## config.mk

```make
export PLATFORM = asap7
export DESIGN_NAME = mem_axi_master_bridge_flat
export DESIGN_NICKNAME = d
export VERILOG_FILES = /design/src/rtl/mem_axi_master_bridge_pkg.sv /design/src/rtl/mem_axi_if.sv /design/src/rtl/mem_axi_master_bridge.sv /design/src/flat_wrapper.sv
export SDC_FILE = /design/constraint.sdc
export NUM_CORES = 1
export LEC_CHECK = 0
export BUFFER_PORTS_ARGS = -buffer_cell BUFx2_ASAP7_75t_R
export CAP_MARGIN = 25
export CORE_MARGIN = 2.5
export CORE_UTILIZATION = 50
export CORNER = TC
export CTS_CLUSTER_DIAMETER = 10
export DETAILED_ROUTE_END_ITERATION = 10
export PLACE_DENSITY_LB_ADDON = 0.05
export SLEW_MARGIN = 20
export SYNTH_ARGS = -nofsm -noshare
export SYNTH_HDL_FRONTEND = slang
export SYNTH_SLANG_ARGS = --single-unit
```

## constraint.sdc

```tcl
# times in ps, capacitances in fF
create_clock -name CLK -period 290 [get_ports CLK]
set_input_delay 72.5 -clock CLK [delete_from_list [all_inputs] [get_ports CLK]]
set_output_delay 72.5 -clock CLK [all_outputs]
set_load 1 [all_outputs]
```

## src/rtl/mem_axi_master_bridge_pkg.sv

```systemverilog
// Shared types and constants for the CPU-to-AXI4-Lite master bridge.
package mem_axi_master_bridge_pkg;

  typedef enum logic [3:0] {
    S_IDLE = 4'd0,
    S_AR   = 4'd1,
    S_R    = 4'd2,
    S_WR   = 4'd3,
    S_B    = 4'd4,
    S_DONE = 4'd5
  } state_e;

  localparam logic [31:0] ERR_RDATA  = 32'hdeadbeef;
  localparam logic [2:0]  PROT_DATA  = 3'b000;
  localparam logic [2:0]  PROT_INSTR = 3'b100;

endpackage

```

## src/rtl/mem_axi_if.sv

```systemverilog
// AXI4-Lite master/slave bundle (AW, W, B, AR, R channels).
interface mem_axi_if;

  logic        awvalid;
  logic        awready;
  logic [31:0] awaddr;
  logic [2:0]  awprot;
  logic        wvalid;
  logic        wready;
  logic [31:0] wdata;
  logic [3:0]  wstrb;
  logic        bvalid;
  logic        bready;
  logic        arvalid;
  logic        arready;
  logic [31:0] araddr;
  logic [2:0]  arprot;
  logic        rvalid;
  logic        rready;
  logic [31:0] rdata;

  modport master (
    output awvalid, awaddr, awprot,
    output wvalid, wdata, wstrb,
    output bready,
    output arvalid, araddr, arprot,
    output rready,
    input  awready, wready, bvalid,
    input  arready, rvalid, rdata
  );

  modport slave (
    input  awvalid, awaddr, awprot,
    input  wvalid, wdata, wstrb,
    input  bready,
    input  arvalid, araddr, arprot,
    input  rready,
    output awready, wready, bvalid,
    output arready, rvalid, rdata
  );

endinterface

```

## src/rtl/mem_axi_master_bridge.sv

```systemverilog
// CPU native memory port to AXI4-Lite master, one access in flight.
// Optional response timeout: MEM_AXI_MASTER_BRIDGE_TIMEOUT_EN.
module mem_axi_master_bridge
  import mem_axi_master_bridge_pkg::*;
#(
  parameter int unsigned TIMEOUT_CYCLES = 256,
  parameter int unsigned TIMEOUT_W      = 9
) (
  input  logic        CLK,
  input  logic        RSTb,
  input  logic        mem_valid,
  input  logic        mem_instr,
  input  logic [31:0] mem_addr,
  input  logic [31:0] mem_wdata,
  input  logic [3:0]  mem_wstrb,
  output logic        mem_ready,
  output logic [31:0] mem_rdata,
  output logic        bus_err,
  mem_axi_if.master   mem_axi
);

  if (2 ** TIMEOUT_W <= TIMEOUT_CYCLES) begin : g_bad_cfg
    $error("TIMEOUT_W too narrow for TIMEOUT_CYCLES");
  end

  state_e      state_q, state_d;
  logic        arvalid_q, arvalid_d;
  logic        rready_q, rready_d;
  logic        awvalid_q, awvalid_d;
  logic        wvalid_q, wvalid_d;
  logic        bready_q, bready_d;
  logic        mem_ready_q, mem_ready_d;
  logic [31:0] rdata_q, rdata_d;
  logic [31:0] addr_q, addr_d;
  logic [31:0] wdata_q, wdata_d;
  logic [3:0]  wstrb_q, wstrb_d;
  logic [2:0]  prot_q, prot_d;
  logic        aw_ok, w_ok;

`ifdef MEM_AXI_MASTER_BRIDGE_TIMEOUT_EN
  localparam logic [TIMEOUT_W-1:0] TO_LAST =
    TIMEOUT_W'(TIMEOUT_CYCLES - 1);
  logic [TIMEOUT_W-1:0] cnt_q, cnt_d;
  logic                 bus_err_q, bus_err_d;
  logic                 busy, expire;
`endif

  always_ff @(posedge CLK or negedge RSTb) begin
    if (!RSTb) begin
      state_q     <= S_IDLE;
      arvalid_q   <= 1'b0;
      rready_q    <= 1'b0;
      awvalid_q   <= 1'b0;
      wvalid_q    <= 1'b0;
      bready_q    <= 1'b0;
      mem_ready_q <= 1'b0;
      rdata_q     <= '0;
      addr_q      <= '0;
      wdata_q     <= '0;
      wstrb_q     <= '0;
      prot_q      <= '0;
`ifdef MEM_AXI_MASTER_BRIDGE_TIMEOUT_EN
      cnt_q       <= '0;
      bus_err_q   <= 1'b0;
`endif
    end else begin
      state_q     <= state_d;
      arvalid_q   <= arvalid_d;
      rready_q    <= rready_d;
      awvalid_q   <= awvalid_d;
      wvalid_q    <= wvalid_d;
      bready_q    <= bready_d;
      mem_ready_q <= mem_ready_d;
      rdata_q     <= rdata_d;
      addr_q      <= addr_d;
      wdata_q     <= wdata_d;
      wstrb_q     <= wstrb_d;
      prot_q      <= prot_d;
`ifdef MEM_AXI_MASTER_BRIDGE_TIMEOUT_EN
      cnt_q       <= cnt_d;
      bus_err_q   <= bus_err_d;
`endif
    end
  end

  always_comb begin
    state_d     = state_q;
    arvalid_d   = arvalid_q;
    rready_d    = rready_q;
    awvalid_d   = awvalid_q;
    wvalid_d    = wvalid_q;
    bready_d    = bready_q;
    mem_ready_d = 1'b0;
    rdata_d     = rdata_q;
    addr_d      = addr_q;
    wdata_d     = wdata_q;
    wstrb_d     = wstrb_q;
    prot_d      = prot_q;
    aw_ok       = !awvalid_q || mem_axi.awready;
    w_ok        = !wvalid_q || mem_axi.wready;

    unique case (state_q)
      S_IDLE: begin
        if (mem_valid) begin
          addr_d  = mem_addr;
          wdata_d = mem_wdata;
          wstrb_d = mem_wstrb;
          prot_d  = mem_instr ? PROT_INSTR : PROT_DATA;
          if (mem_wstrb == 4'b0000) begin
            arvalid_d = 1'b1;
            state_d   = S_AR;
          end else begin
            awvalid_d = 1'b1;
            wvalid_d  = 1'b1;
            state_d   = S_WR;
          end
        end
      end
      S_AR: begin
        if (mem_axi.arready) begin
          arvalid_d = 1'b0;
          rready_d  = 1'b1;
          state_d   = S_R;
        end
      end
      S_R: begin
        if (mem_axi.rvalid) begin
          rdata_d     = mem_axi.rdata;
          rready_d    = 1'b0;
          mem_ready_d = 1'b1;
          state_d     = S_DONE;
        end
      end
      S_WR: begin
        // AW and W retire independently; B opens once both have.
        if (mem_axi.awready) awvalid_d = 1'b0;
        if (mem_axi.wready)  wvalid_d  = 1'b0;
        if (aw_ok && w_ok) begin
          bready_d = 1'b1;
          state_d  = S_B;
        end
      end
      S_B: begin
        if (mem_axi.bvalid) begin
          bready_d    = 1'b0;
          mem_ready_d = 1'b1;
          state_d     = S_DONE;
        end
      end
      S_DONE:  state_d = S_IDLE;
      default: state_d = S_IDLE;
    endcase

`ifdef MEM_AXI_MASTER_BRIDGE_TIMEOUT_EN
    bus_err_d = 1'b0;
    busy      = state_q inside {S_AR, S_R, S_WR, S_B};
    cnt_d     = cnt_q;
    if (state_q == S_IDLE) cnt_d = '0;
    else if (busy)         cnt_d = cnt_q + 1'b1;
    // A state-advancing handshake on the expiry cycle wins.
    expire = busy && (cnt_q >= TO_LAST) && (state_d == state_q);
    if (expire) begin
      arvalid_d   = 1'b0;
      rready_d    = 1'b0;
      awvalid_d   = 1'b0;
      wvalid_d    = 1'b0;
      bready_d    = 1'b0;
      mem_ready_d = 1'b1;
      bus_err_d   = 1'b1;
      state_d     = S_DONE;
      if (state_q inside {S_AR, S_R}) rdata_d = ERR_RDATA;
    end
`endif
  end

  assign mem_ready       = mem_ready_q;
  assign mem_rdata       = rdata_q;
`ifdef MEM_AXI_MASTER_BRIDGE_TIMEOUT_EN
  assign bus_err         = bus_err_q;
`else
  assign bus_err         = 1'b0;
`endif

  assign mem_axi.arvalid = arvalid_q;
  assign mem_axi.araddr  = addr_q;
  assign mem_axi.arprot  = prot_q;
  assign mem_axi.rready  = rready_q;
  assign mem_axi.awvalid = awvalid_q;
  assign mem_axi.awaddr  = addr_q;
  assign mem_axi.awprot  = prot_q;
  assign mem_axi.wvalid  = wvalid_q;
  assign mem_axi.wdata   = wdata_q;
  assign mem_axi.wstrb   = wstrb_q;
  assign mem_axi.bready  = bready_q;

endmodule

```

## src/flat_wrapper.sv

```systemverilog
// flat-port wrapper written by rule: the top's interface ports become plain ports
module mem_axi_master_bridge_flat import mem_axi_master_bridge_pkg::*;
#(
  parameter int unsigned TIMEOUT_CYCLES = 256,
  parameter int unsigned TIMEOUT_W      = 9
)
  (CLK, RSTb, mem_valid, mem_instr, mem_addr, mem_wdata, mem_wstrb, mem_ready, mem_rdata, bus_err, mem_axi_awvalid, mem_axi_awaddr, mem_axi_awprot, mem_axi_wvalid, mem_axi_wdata, mem_axi_wstrb, mem_axi_bready, mem_axi_arvalid, mem_axi_araddr, mem_axi_arprot, mem_axi_rready, mem_axi_awready, mem_axi_wready, mem_axi_bvalid, mem_axi_arready, mem_axi_rvalid, mem_axi_rdata);
  mem_axi_if mem_axi_i ();
  input  logic CLK;
  input  logic RSTb;
  input  logic mem_valid;
  input  logic mem_instr;
  input  logic [31:0] mem_addr;
  input  logic [31:0] mem_wdata;
  input  logic [3:0] mem_wstrb;
  output logic mem_ready;
  output logic [31:0] mem_rdata;
  output logic bus_err;
  output wire logic [$bits(mem_axi_i.awvalid)-1:0] mem_axi_awvalid;
  output wire logic [$bits(mem_axi_i.awaddr)-1:0] mem_axi_awaddr;
  output wire logic [$bits(mem_axi_i.awprot)-1:0] mem_axi_awprot;
  output wire logic [$bits(mem_axi_i.wvalid)-1:0] mem_axi_wvalid;
  output wire logic [$bits(mem_axi_i.wdata)-1:0] mem_axi_wdata;
  output wire logic [$bits(mem_axi_i.wstrb)-1:0] mem_axi_wstrb;
  output wire logic [$bits(mem_axi_i.bready)-1:0] mem_axi_bready;
  output wire logic [$bits(mem_axi_i.arvalid)-1:0] mem_axi_arvalid;
  output wire logic [$bits(mem_axi_i.araddr)-1:0] mem_axi_araddr;
  output wire logic [$bits(mem_axi_i.arprot)-1:0] mem_axi_arprot;
  output wire logic [$bits(mem_axi_i.rready)-1:0] mem_axi_rready;
  input wire logic [$bits(mem_axi_i.awready)-1:0] mem_axi_awready;
  input wire logic [$bits(mem_axi_i.wready)-1:0] mem_axi_wready;
  input wire logic [$bits(mem_axi_i.bvalid)-1:0] mem_axi_bvalid;
  input wire logic [$bits(mem_axi_i.arready)-1:0] mem_axi_arready;
  input wire logic [$bits(mem_axi_i.rvalid)-1:0] mem_axi_rvalid;
  input wire logic [$bits(mem_axi_i.rdata)-1:0] mem_axi_rdata;
  assign mem_axi_awvalid = mem_axi_i.awvalid;
  assign mem_axi_awaddr = mem_axi_i.awaddr;
  assign mem_axi_awprot = mem_axi_i.awprot;
  assign mem_axi_wvalid = mem_axi_i.wvalid;
  assign mem_axi_wdata = mem_axi_i.wdata;
  assign mem_axi_wstrb = mem_axi_i.wstrb;
  assign mem_axi_bready = mem_axi_i.bready;
  assign mem_axi_arvalid = mem_axi_i.arvalid;
  assign mem_axi_araddr = mem_axi_i.araddr;
  assign mem_axi_arprot = mem_axi_i.arprot;
  assign mem_axi_rready = mem_axi_i.rready;
  assign mem_axi_i.awready = mem_axi_awready;
  assign mem_axi_i.wready = mem_axi_wready;
  assign mem_axi_i.bvalid = mem_axi_bvalid;
  assign mem_axi_i.arready = mem_axi_arready;
  assign mem_axi_i.rvalid = mem_axi_rvalid;
  assign mem_axi_i.rdata = mem_axi_rdata;
  mem_axi_master_bridge #(.TIMEOUT_CYCLES(TIMEOUT_CYCLES), .TIMEOUT_W(TIMEOUT_W)) u_core (.CLK(CLK), .RSTb(RSTb), .mem_valid(mem_valid), .mem_instr(mem_instr), .mem_addr(mem_addr), .mem_wdata(mem_wdata), .mem_wstrb(mem_wstrb), .mem_ready(mem_ready), .mem_rdata(mem_rdata), .bus_err(bus_err), .mem_axi(mem_axi_i));
endmodule
```

==> metrics, run 1 <==
status finished clean; Final GP Congestion between 0.5 and 0.6; overall routed net length approximately 2000 um; first-pass GRT wire length approximately 3000 um; die height 17.31 um; total track usage 7.973%; leak pwr between 60 and 70 nW; count of buffers from port buffering between 200 and 250; reg2reg start u_core.state_q[2]$_DFFE_PN0P_; num ports 254; hold_ws 7.385 ps; Comb pwr share just under 50%; XOR/XNOR share of the synthesized area 0%; NetSw 850.4 uW; clk slew on worst S/H paths between 30 and 40 ps; pwr dens about 23,000 mW/mm2; Fin. Hold Viols 0; hpwl dp about 1700 um; worst skew pair latency 67 ps; post_cts resized 0; pin count of the biggest net entering global routing 43; WP data arrival between 300 and 400 ps; Layout area overhead 29.51%; syn_area_per_cell 0.1421 um2; routed len/inst 2.102 um; adder-cell area share of the yosys netlist 0%; post-synthesis cell area approximately 76 um2; final slew viol count 0; vias per cell ~6; total core area between 100 and 150 um2; r2r setup slk around 33 ps; worst setup path class flop to flop; Yosys reg bits 110; max-cap violation count 0; CTS Root Cell BUFx4; ANT nets after route 0; Post-CTS Hold Fix Bufs 0; Cell Area, Placed roughly 96 um2; Compound-Gate Fraction of Synth Area between 10 and 15%; # setup viols final 0; die area 299.5 um2; post-synthesis sequential area ratio 55.06%; fin crit period approximately 260 ps; CTS tree built; Worst EP required 342 ps; slew of the pin with the lowest slew margin about 110 ps; Simple-Gate Fraction of Synth Area 14.73%; Final #Nets around 970; vias in the first global route 5,288; Initial Util roughly 52%; Iter 0 DRT Violations 102; std cell rows 44; clock share of power about a tenth; worst relative slew slack 65.26%; CTS HTree Levels 3; Num Clock Sinks 110; diode count 0; Peak VDD IR ~5 mV; Die W between 15 and 20 um; worst hold path class input pin to asynchronous set/reset pin; Synth warnings 1; DRC viols 0; CTS Buf Count 9; total number of vias 5,541; Finished Cell Area just under 100 um2; largest family of logic cells by synthesized area buffers and inverters; critical path fanouts, max 28; fin crit share about nine tenths; CP startpoint kind flop; synthesized instance count about 530; CTS Buffer Depth 2; RSZ-0062 raised after global routing no; internal power about 1.4 mW; Worst setup EP type flop; R2R depth 4; 1st-pass router iterations 4; Core Util, Final 67.35%; GRT Residual Overflow 0; terminus of the critical flop-to-flop path u_core.mem_axi.araddr[1]$_DFFE_PN0P_; setup bufs post-CTS 0; Reg power frac about two fifths; f_max between 3000 and 4000 MHz; count of different cell masters after synthesis 29; share of layout cells above drive strength 1 35.19%; Setup TNS 0 ps; Critical Path Start u_core.state_q[2]$_DFFE_PN0P_; skew final 4.791 ps; sw frac 37.10%
==> critical path, stage by stage, from the launching register on <==
cell and delay, ps:
DFFASRHQNx1 100, AND3x4 58, BUFx6f 37, NOR2x1 17
AO21x2 19
==> kinds of logic (layout without fill, tap and decap cells) <==
kind of cell    count (synthesis)  in the layout
buf+inv                       177            392
simple gates                  125            125
compound gates                119            119
flops                         110            110
other cells                     2            115
==> sequential cells by signal, summed over array words and instances (netlist names), 3 cells and up <==
register               flops
u_core.mem_axi.araddr     32
u_core.mem_axi.wstrb       4
u_core.state_q             3
u_core.mem_rdata          32
u_core.mem_axi.wdata      32
==> worst max path at each step <==
stage / end / cells after the start
after floorplan: u_core.mem_axi.araddr[18]$_DFFE_PN0P_ / 6
after global placement: u_core.mem_axi.araddr[1]$_DFFE_PN0P_ / 4
after detailed placement: u_core.mem_axi.arprot[2]$_DFFE_PN0P_ / 4
after CTS: mem_axi_awaddr[11] / 2
after global routing: u_core.mem_axi.arprot[2]$_DFFE_PN0P_ / 4
final: u_core.mem_axi.araddr[1]$_DFFE_PN0P_ / 4
==> layout by cell type (no fill, tap or decap) <==
cell type,count
AND4x1,2
OAI21x1,4
AND3x4,1
BUFx8,1
BUFx6f,6
AO221x1,1
BUFx3,8
DFFASRHQNx1,110
NOR2x1,103
INVx3,2
TIELOx1,5
NAND2x1,5
INVx5,3
AO32x1,2
OAI22x1,1
TIEHIx1,110
AND2x2,4
AO21x1,94
INVx1,114
OR4x1,1
BUFx2,247
BUFx4,9
OA31x2,1
AO21x2,10
AO31x2,2
OA211x2,1
AND3x1,6
INVx4,2
OR2x2,2
AND2x4,1
OA21x2,3
==> cells in the mapped netlist <==
| cell type | number | area, um2 |
|---|---|---|
| OA31x2 | 1 | 0.2187 |
| OR4x1 | 1 | 0.1021 |
| BUFx2 | 38 | 2.770 |
| BUFx12f | 7 | 1.837 |
| AND3x4 | 1 | 0.2041 |
| AND4x1 | 2 | 0.2041 |
| AO31x2 | 2 | 0.4666 |
| BUFx3 | 11 | 0.9623 |
| BUFx6f | 4 | 0.5832 |
| AO221x1 | 1 | 0.1458 |
| OA211x2 | 1 | 0.1166 |
| AND2x4 | 1 | 0.1458 |
| NAND2x1 | 5 | 0.4374 |
| INVx1 | 114 | 4.986 |
| TIEHIx1 | 1 | 0.04374 |
| NOR2x1 | 103 | 9.010 |
| TIELOx1 | 1 | 0.04374 |
| OAI22x1 | 1 | 0.1458 |
| DFFASRHQNx1 | 110 | 41.70 |
| AND3x1 | 6 | 0.5249 |
| AND2x2 | 4 | 0.3499 |
| OA21x2 | 3 | 0.3062 |
| OAI21x1 | 4 | 0.4666 |
| INVx3 | 1 | 0.07290 |
| BUFx4f | 2 | 0.2333 |
| AO32x1 | 2 | 0.2333 |
| OR2x2 | 2 | 0.1750 |
| AO21x2 | 10 | 1.021 |
| AO21x1 | 94 | 8.223 |
==> routing by layer <==
metal,vias up,global-route usage [%],wire length (um)
M1,2097,-,-
M2,2824,14.99,631
M3,431,13.91,826
M4,185,4.833,281
M5,2,6.063,257
M6,2,0,0
M7,-,0,0
==> power by group through the flow <==
stage,sequential [mW],clock [mW],combinational (mW)
floorplan,0.916,0,0.839
global placement,0.936,0,1.14
detailed placement,0.939,0,1.15
CTS,0.925,0.238,1.16
global route,0.938,0.252,1.21
finish,0.923,0.232,1.14
==> per-stage QoR <==
stage,power (mW),instances,setup WS (ps)
2_1_floorplan,1.756,646,57.56
3_3_place_gp,2.077,933,45.62
3_5_place_dp,2.092,933,41.03
4_1_cts,2.320,949,34.66
5_1_grt,2.400,949,25.34
6_report,2.292,949,33.36
==> layout make-up <==
type	instances	area, um2
Timing Repair Buffer	261	19.58
Inverter	115	5.059
Multi-Input combinational cell	244	22.50
Fill cell	839	47.55
Clock buffer	10	1.094
Tap cell	88	2.566
Tie cell	115	5.030
Sequential cell	110	41.70
Clock inverter	6	0.5540
Note: power is estimated with default switching activity, not from simulation.
==> inputs of run 2 (changes only) <==
- HOLD_SLACK_MARGIN: not set -> 8.0
==> run 2 against run 1 <==
  * Clock skew grew 0.25 ps
  * First-iteration DRC count grew 3.9%
  * Sequential power is essentially flat
==> metrics, run 2 (same netlist as run 1, synthesis figures left out) <==
reg2reg start u_core.state_q[2]$_DFFE_PN0P_; worst setup path class flop to flop; total track usage 7.973% (unchanged); vias in the first global route 5,288 (unchanged); NetSw 850.5 uW (about the same); num ports 254 (unchanged); critical path fanouts, max 28 (unchanged); Worst setup EP type flop; DRC viols 0 (unchanged); ANT nets after route 0 (unchanged); share of layout cells above drive strength 1 35.27% (+0.075 points); Num Clock Sinks 110 (unchanged); worst relative slew slack 65.49% (+0.23 points); sw frac 37.10% (about the same); Iter 0 DRT Violations 106 (+3.9%); count of buffers from port buffering 248 (unchanged); status finished clean; Layout area overhead 29.61% (about the same); WP data arrival 310 ps (about the same); pin count of the biggest net entering global routing 43 (unchanged); first-pass GRT wire length 2985 um (unchanged); CP startpoint kind flop; RSZ-0062 raised after global routing no; total core area 145.6 um2 (unchanged); Min-Delay Path Depth 2; vias per cell 5.849 (+0.18%); Comb pwr share 49.6% (about the same); Peak VDD IR 4.997 mV (about the same); std cell rows 44 (unchanged); most frequent cells in the layout 248 x BUFx2, 114 x INVx1, 110 x DFFASRHQNx1, 110 x TIEHIx1, 103 x NOR2x1; CTS Buf Count 9 (unchanged); commonest non-fill, non-tap cell in the layout BUFx2; Initial Util 52.00% (unchanged); # setup viols final 0 (unchanged); Post-CTS Hold Fix Bufs 0 (unchanged); CTS tree built; 1st-pass router iterations 4 (unchanged); slew of the pin with the lowest slew margin 110.4 ps (-0.7486 ps); routed len/inst 2.105 um (+0.15%); Final GP Congestion 0.5421 (unchanged); Die W 17.31 um (unchanged); f_max 3869 MHz (-0.69%); setup bufs post-CTS 0 (unchanged); final slew viol count 0 (unchanged); R2R depth 4 (unchanged); Worst EP required 342 ps (about the same); terminus of the critical flop-to-flop path u_core.mem_axi.araddr[1]$_DFFE_PN0P_; clock share of power 10.1% (about the same); r2r setup slk 32 ps (-2 ps); skew final 5.038 ps (+0.2473 ps); M2 WL 631 um (unchanged); Final #Nets 966 (+0.10%); diode count 0 (unchanged); Power, Total 2.292 mW (about the same); fin crit period 258.4 ps (+1.791 ps); fin crit share 89.12% (+0.62 points); die height 17.31 um (unchanged); CTS HTree Levels 3 (unchanged); Fin. Hold Viols 0 (unchanged); worst hold path class input pin to flop; wire length on M4 281 um (unchanged); pwr dens 23,350 mW/mm2 (about the same); CTS Root Cell BUFx4; post_cts resized 0 (unchanged); GRT Residual Overflow 0 (unchanged); Reg power frac 40.3% (about the same); max-cap violation count 0 (unchanged); CTS Buffer Depth 2 (unchanged); hold worst-path end u_core.mem_rdata[13]$_DFFE_PN0P_; worst skew pair latency 68 ps (about the same); overall routed net length 2000 um (+0.25%); M3 routed WL 831 um (+0.61%); total number of vias 5,557 (+0.29%); clk slew on worst S/H paths 33 ps (about the same); internal power 1.442 mW (about the same); die area 299.5 um2 (unchanged); Setup TNS 0 ps (unchanged); Hold Startpoint mem_axi_rdata[13]; hpwl dp 1673 um (unchanged); leak pwr 60.75 nW (+0.11%)
## run 2: changes by cell type in the layout (fill, tap and decap cells not counted)
cell,before,now
BUFx2,247,248
## run 2: layout make-up
| type | count | area (um2) |
|---|---|---|
| Clock inverter | 6 | 0.5540 |
| Tie cell | 115 | 5.030 |
| Clock buffer | 10 | 1.094 |
| Sequential cell | 110 | 41.70 |
| Fill cell | 839 | 47.47 |
| Tap cell | 88 | 2.566 |
| Timing Repair Buffer | 262 | 19.65 |
| Multi-Input combinational cell | 244 | 22.50 |
| Inverter | 115 | 5.059 |
## run 2: metal layers
metal / part of all wire, % / track usage, %
M7: 0 / 0
M6: 0 / 0
M5: 13 / 6.063
M4: 14 / 4.833
M3: 42 / 13.91
M2: 32 / 14.99
## run 2: power groups by stage
stage | Combinational, mW | Clock [mW] | Sequential [mW]
4_1_cts | 1.16 | 0.238 | 0.925
6_report | 1.14 | 0.233 | 0.923
5_1_grt | 1.21 | 0.252 | 0.938
3_5_place_dp | 1.15 | 0 | 0.939
2_1_floorplan | 0.839 | 0 | 0.916
3_3_place_gp | 1.14 | 0 | 0.936
## run 2: worst max path at each step
stage,from,to,slack [ps]
3_3_place_gp,u_core.state_q[2]$_DFFE_PN0P_,u_core.mem_axi.araddr[1]$_DFFE_PN0P_,46
5_1_grt,u_core.state_q[2]$_DFFE_PN0P_,u_core.mem_axi.arprot[2]$_DFFE_PN0P_,25
3_5_place_dp,u_core.state_q[2]$_DFFE_PN0P_,u_core.mem_axi.arprot[2]$_DFFE_PN0P_,41
2_1_floorplan,u_core.state_q[0]$_DFFE_PN0P_,u_core.mem_axi.araddr[18]$_DFFE_PN0P_,58
4_1_cts,u_core.mem_axi.araddr[11]$_DFFE_PN0P_,mem_axi_awaddr[11],35
6_report,u_core.state_q[2]$_DFFE_PN0P_,u_core.mem_axi.araddr[1]$_DFFE_PN0P_,32
## run 2: metrics by stage
| step | instances | util (%) | worst slack, ps | instance area, um2 | hold slack, ps |
|---|---|---|---|---|---|
| 2_1_floorplan | 646 | - | 57.56 | 80.67 | 51.34 |
| 3_5_place_dp | 933 | 66.22 | 41.03 | 96.43 | 61.64 |
| 6_report | 950 | 67.40 | 31.56 | 98.15 | 18.69 |
| 3_3_place_gp | 933 | 66.22 | 45.62 | 96.43 | 60.85 |
| 5_1_grt | 950 | 67.40 | 25.34 | 98.15 | 13.16 |
| 4_1_cts | 949 | 67.35 | 34.66 | 98.08 | 10.03 |
## run 2: worst max-delay path, stage by stage (launching register included)
cell and delay, ps:
DFFASRHQNx1 100, AND3x4 58, BUFx6f 36, NOR2x1 17, AO21x2 19
==> inputs of run 3 (changes only) <==
- ABC_CLOCK_PERIOD_IN_PS: not set -> 325
- clock period: 290 -> 325 ps (I/O delays scaled with it)
==> run 3 against run 2 <==
  * Critical path depth up 1
  * Count of clock-buffer cells in the layout up 2
  * Clock skew down 0.40 ps
  * Worst setup slack better by 9.1 ps
  * Clock power down 8%
  * Maximum frequency down 9.1%
  * Worst hold slack worse by 4.6 ps
  * Non-clock buffer count down 4
  * Final cell count down 0.42%
  * Critical endpoint is now u_core.mem_rdata[25]$_DFFE_PN0P_
==> metrics, run 3 (same netlist as run 1, synthesis figures left out) <==
status finished clean; worst relative slew slack 57.62% (-7.9 points); Setup TNS 0 ps (unchanged); Final GP Congestion 0.5488 (+1.2%); post_cts resized 0 (unchanged); CTS tree built; std cell rows 44 (unchanged); Final Non-Filler Cells 946 (-0.42%); max-cap violation count 0 (unchanged); sequential standard cell area 41.70 um2 (unchanged); fill count 810 (-3.5%); total core area 145.6 um2 (unchanged); fin crit share 87.49% (-1.6 points); CTS Buffer Depth 2 (unchanged); commonest non-fill, non-tap cell in the layout BUFx2; Fin. Hold Viols 0 (unchanged); setup bufs post-CTS 0 (unchanged); pin count of the biggest net entering global routing 65 (+51%); routed len/inst 2.147 um (+2.0%); total track usage 8.035% (+0.062 points); total number of vias 5,458 (-1.8%); count of buffers from port buffering 248 (unchanged); clk slew on worst S/H paths 30 ps (-3 ps); RSZ-0062 raised after global routing no; Worst EP required 388 ps (+46 ps); f_max 3517 MHz (-9.1%); worst hold path class input pin to asynchronous set/reset pin; slew of the pin with the lowest slew margin 135.6 ps (+25.19 ps); CTS Root Cell BUFx4; GRT Residual Overflow 0 (unchanged); worst skew pair latency 67 ps (about the same); CP startpoint kind flop; Peak VDD IR 4.651 mV (-6.9%); ANT nets after route 0 (unchanged); diode count 0 (unchanged); Iter 0 DRT Violations 125 (+18%); Die W 17.31 um (unchanged); die height 17.31 um (unchanged); Final #Nets 962 (-0.41%); most frequent cells in the layout 248 x BUFx2, 114 x INVx1, 110 x DFFASRHQNx1, 110 x TIEHIx1, 103 x NOR2x1; critical path fanouts, max 64 (+130%); Layout area overhead 29.21%; Power, Total 2.049 mW (-11%); fin crit period 284.3 ps (+25.90 ps); Worst setup EP type flop; # setup viols final 0 (unchanged); DP Worst Slack 55.02 ps (+13.99 ps); vias in the first global route 5,245 (-0.81%); leak pwr 60.30 nW (-0.73%); num ports 254 (unchanged); Num Clock Sinks 110 (unchanged); wire length on M4 323 um (+15%); pwr dens 20,940 mW/mm2 (-10%); M3 routed WL 870 um (+4.7%); worst setup path class flop to flop; first-pass GRT wire length 2954 um (-1.0%); skew final 4.634 ps (-0.4041 ps); Core Util, Final 67.19% (-0.21 points); M2 WL 578 um (-8.4%); Initial Util 52.00% (unchanged); 1st-pass router iterations 4 (unchanged); Post-CTS Hold Fix Bufs 0 (unchanged); Cells after DPL 930 (-0.32%); WP data arrival 347 ps (+37 ps); CTS Buf Count 9 (unchanged); footprint of the multi-input gates 22.50 um2 (unchanged); overall routed net length 2031 um (+1.6%); final slew viol count 0 (unchanged); CTS HTree Levels 3 (unchanged); die area 299.5 um2 (unchanged); hpwl dp 1704 um (+1.9%); share of layout cells above drive strength 1 34.97% (-0.30 points); vias per cell 5.770 (-1.4%); DRC viols 0 (unchanged); Setup WS post-layout 40.67 ps (+9.101 ps)
-- run 3: per-layer routing --
| metal | part of all wire, % | GRT usage (%) |
|---|---|---|
| M2 | 28 | 13.71 |
| M3 | 43 | 14.61 |
| M4 | 16 | 5.520 |
| M5 | 13 | 6.223 |
| M6 | 0 | 0 |
| M7 | 0 | 0 |
-- run 3: worst paths after layout --
path                                                   start                               endpoint  slack, ps  cells past startpoint
max                            u_core.state_q[1]$_DFFE_PN0P_       u_core.mem_rdata[25]$_DFFE_PN0P_         41                      5
min                                                     RSTb   u_core.mem_axi.araddr[2]$_DFFE_PN0P_         14                      1
max reg2reg                    u_core.state_q[1]$_DFFE_PN0P_       u_core.mem_rdata[25]$_DFFE_PN0P_         41                      5
min reg2reg                u_core.mem_axi.rready$_DFFE_PN0P_      u_core.mem_axi.rready$_DFFE_PN0P_         60                      1
max in group asynchronous                               RSTb  u_core.mem_axi.araddr[15]$_DFFE_PN0P_        202                      2
min in group CLK                               mem_wdata[23]   u_core.mem_axi.wdata[23]$_DFFE_PN0P_         28                      2
-- run 3: layout make-up --
type	instances	share of cell area (%)
clock buffers	12	1.430
clock inverters	4	0.3427
inverters	115	5.171
multi-input cells	244	22.99
flip-flops and latches	110	42.62
well taps	88	2.623
tie cells	115	5.141
repair buffers	258	19.68
-- run 3: critical path, stage by stage, from the launching register on --
cell	delay, ps
DFFASRHQNx1	95
INVx3	24
AND4x1	36
BUFx6f	41
NOR2x1	25
AO21x1	27
-- run 3: metrics by stage --
| stage | hold slack (ps) | cell area, um2 |
|---|---|---|
| 2_1_floorplan | 58.02 | 80.67 |
| 3_3_place_gp | 60.97 | 96.11 |
| 3_5_place_dp | 61.61 | 96.11 |
| 4_1_cts | 18.85 | 97.85 |
| 5_1_grt | 12.54 | 97.85 |
| 6_report | 14.06 | 97.85 |
-- run 3: power breakdown --
group	internal (mW)	total, mW	leakage (nW)	switching (mW)
clock	0.0847	0.215	2.14	0.131
combinational	0.533	1.00	39.2	0.471
sequential	0.677	0.830	18.9	0.153
total	1.29	2.05	60.3	0.755
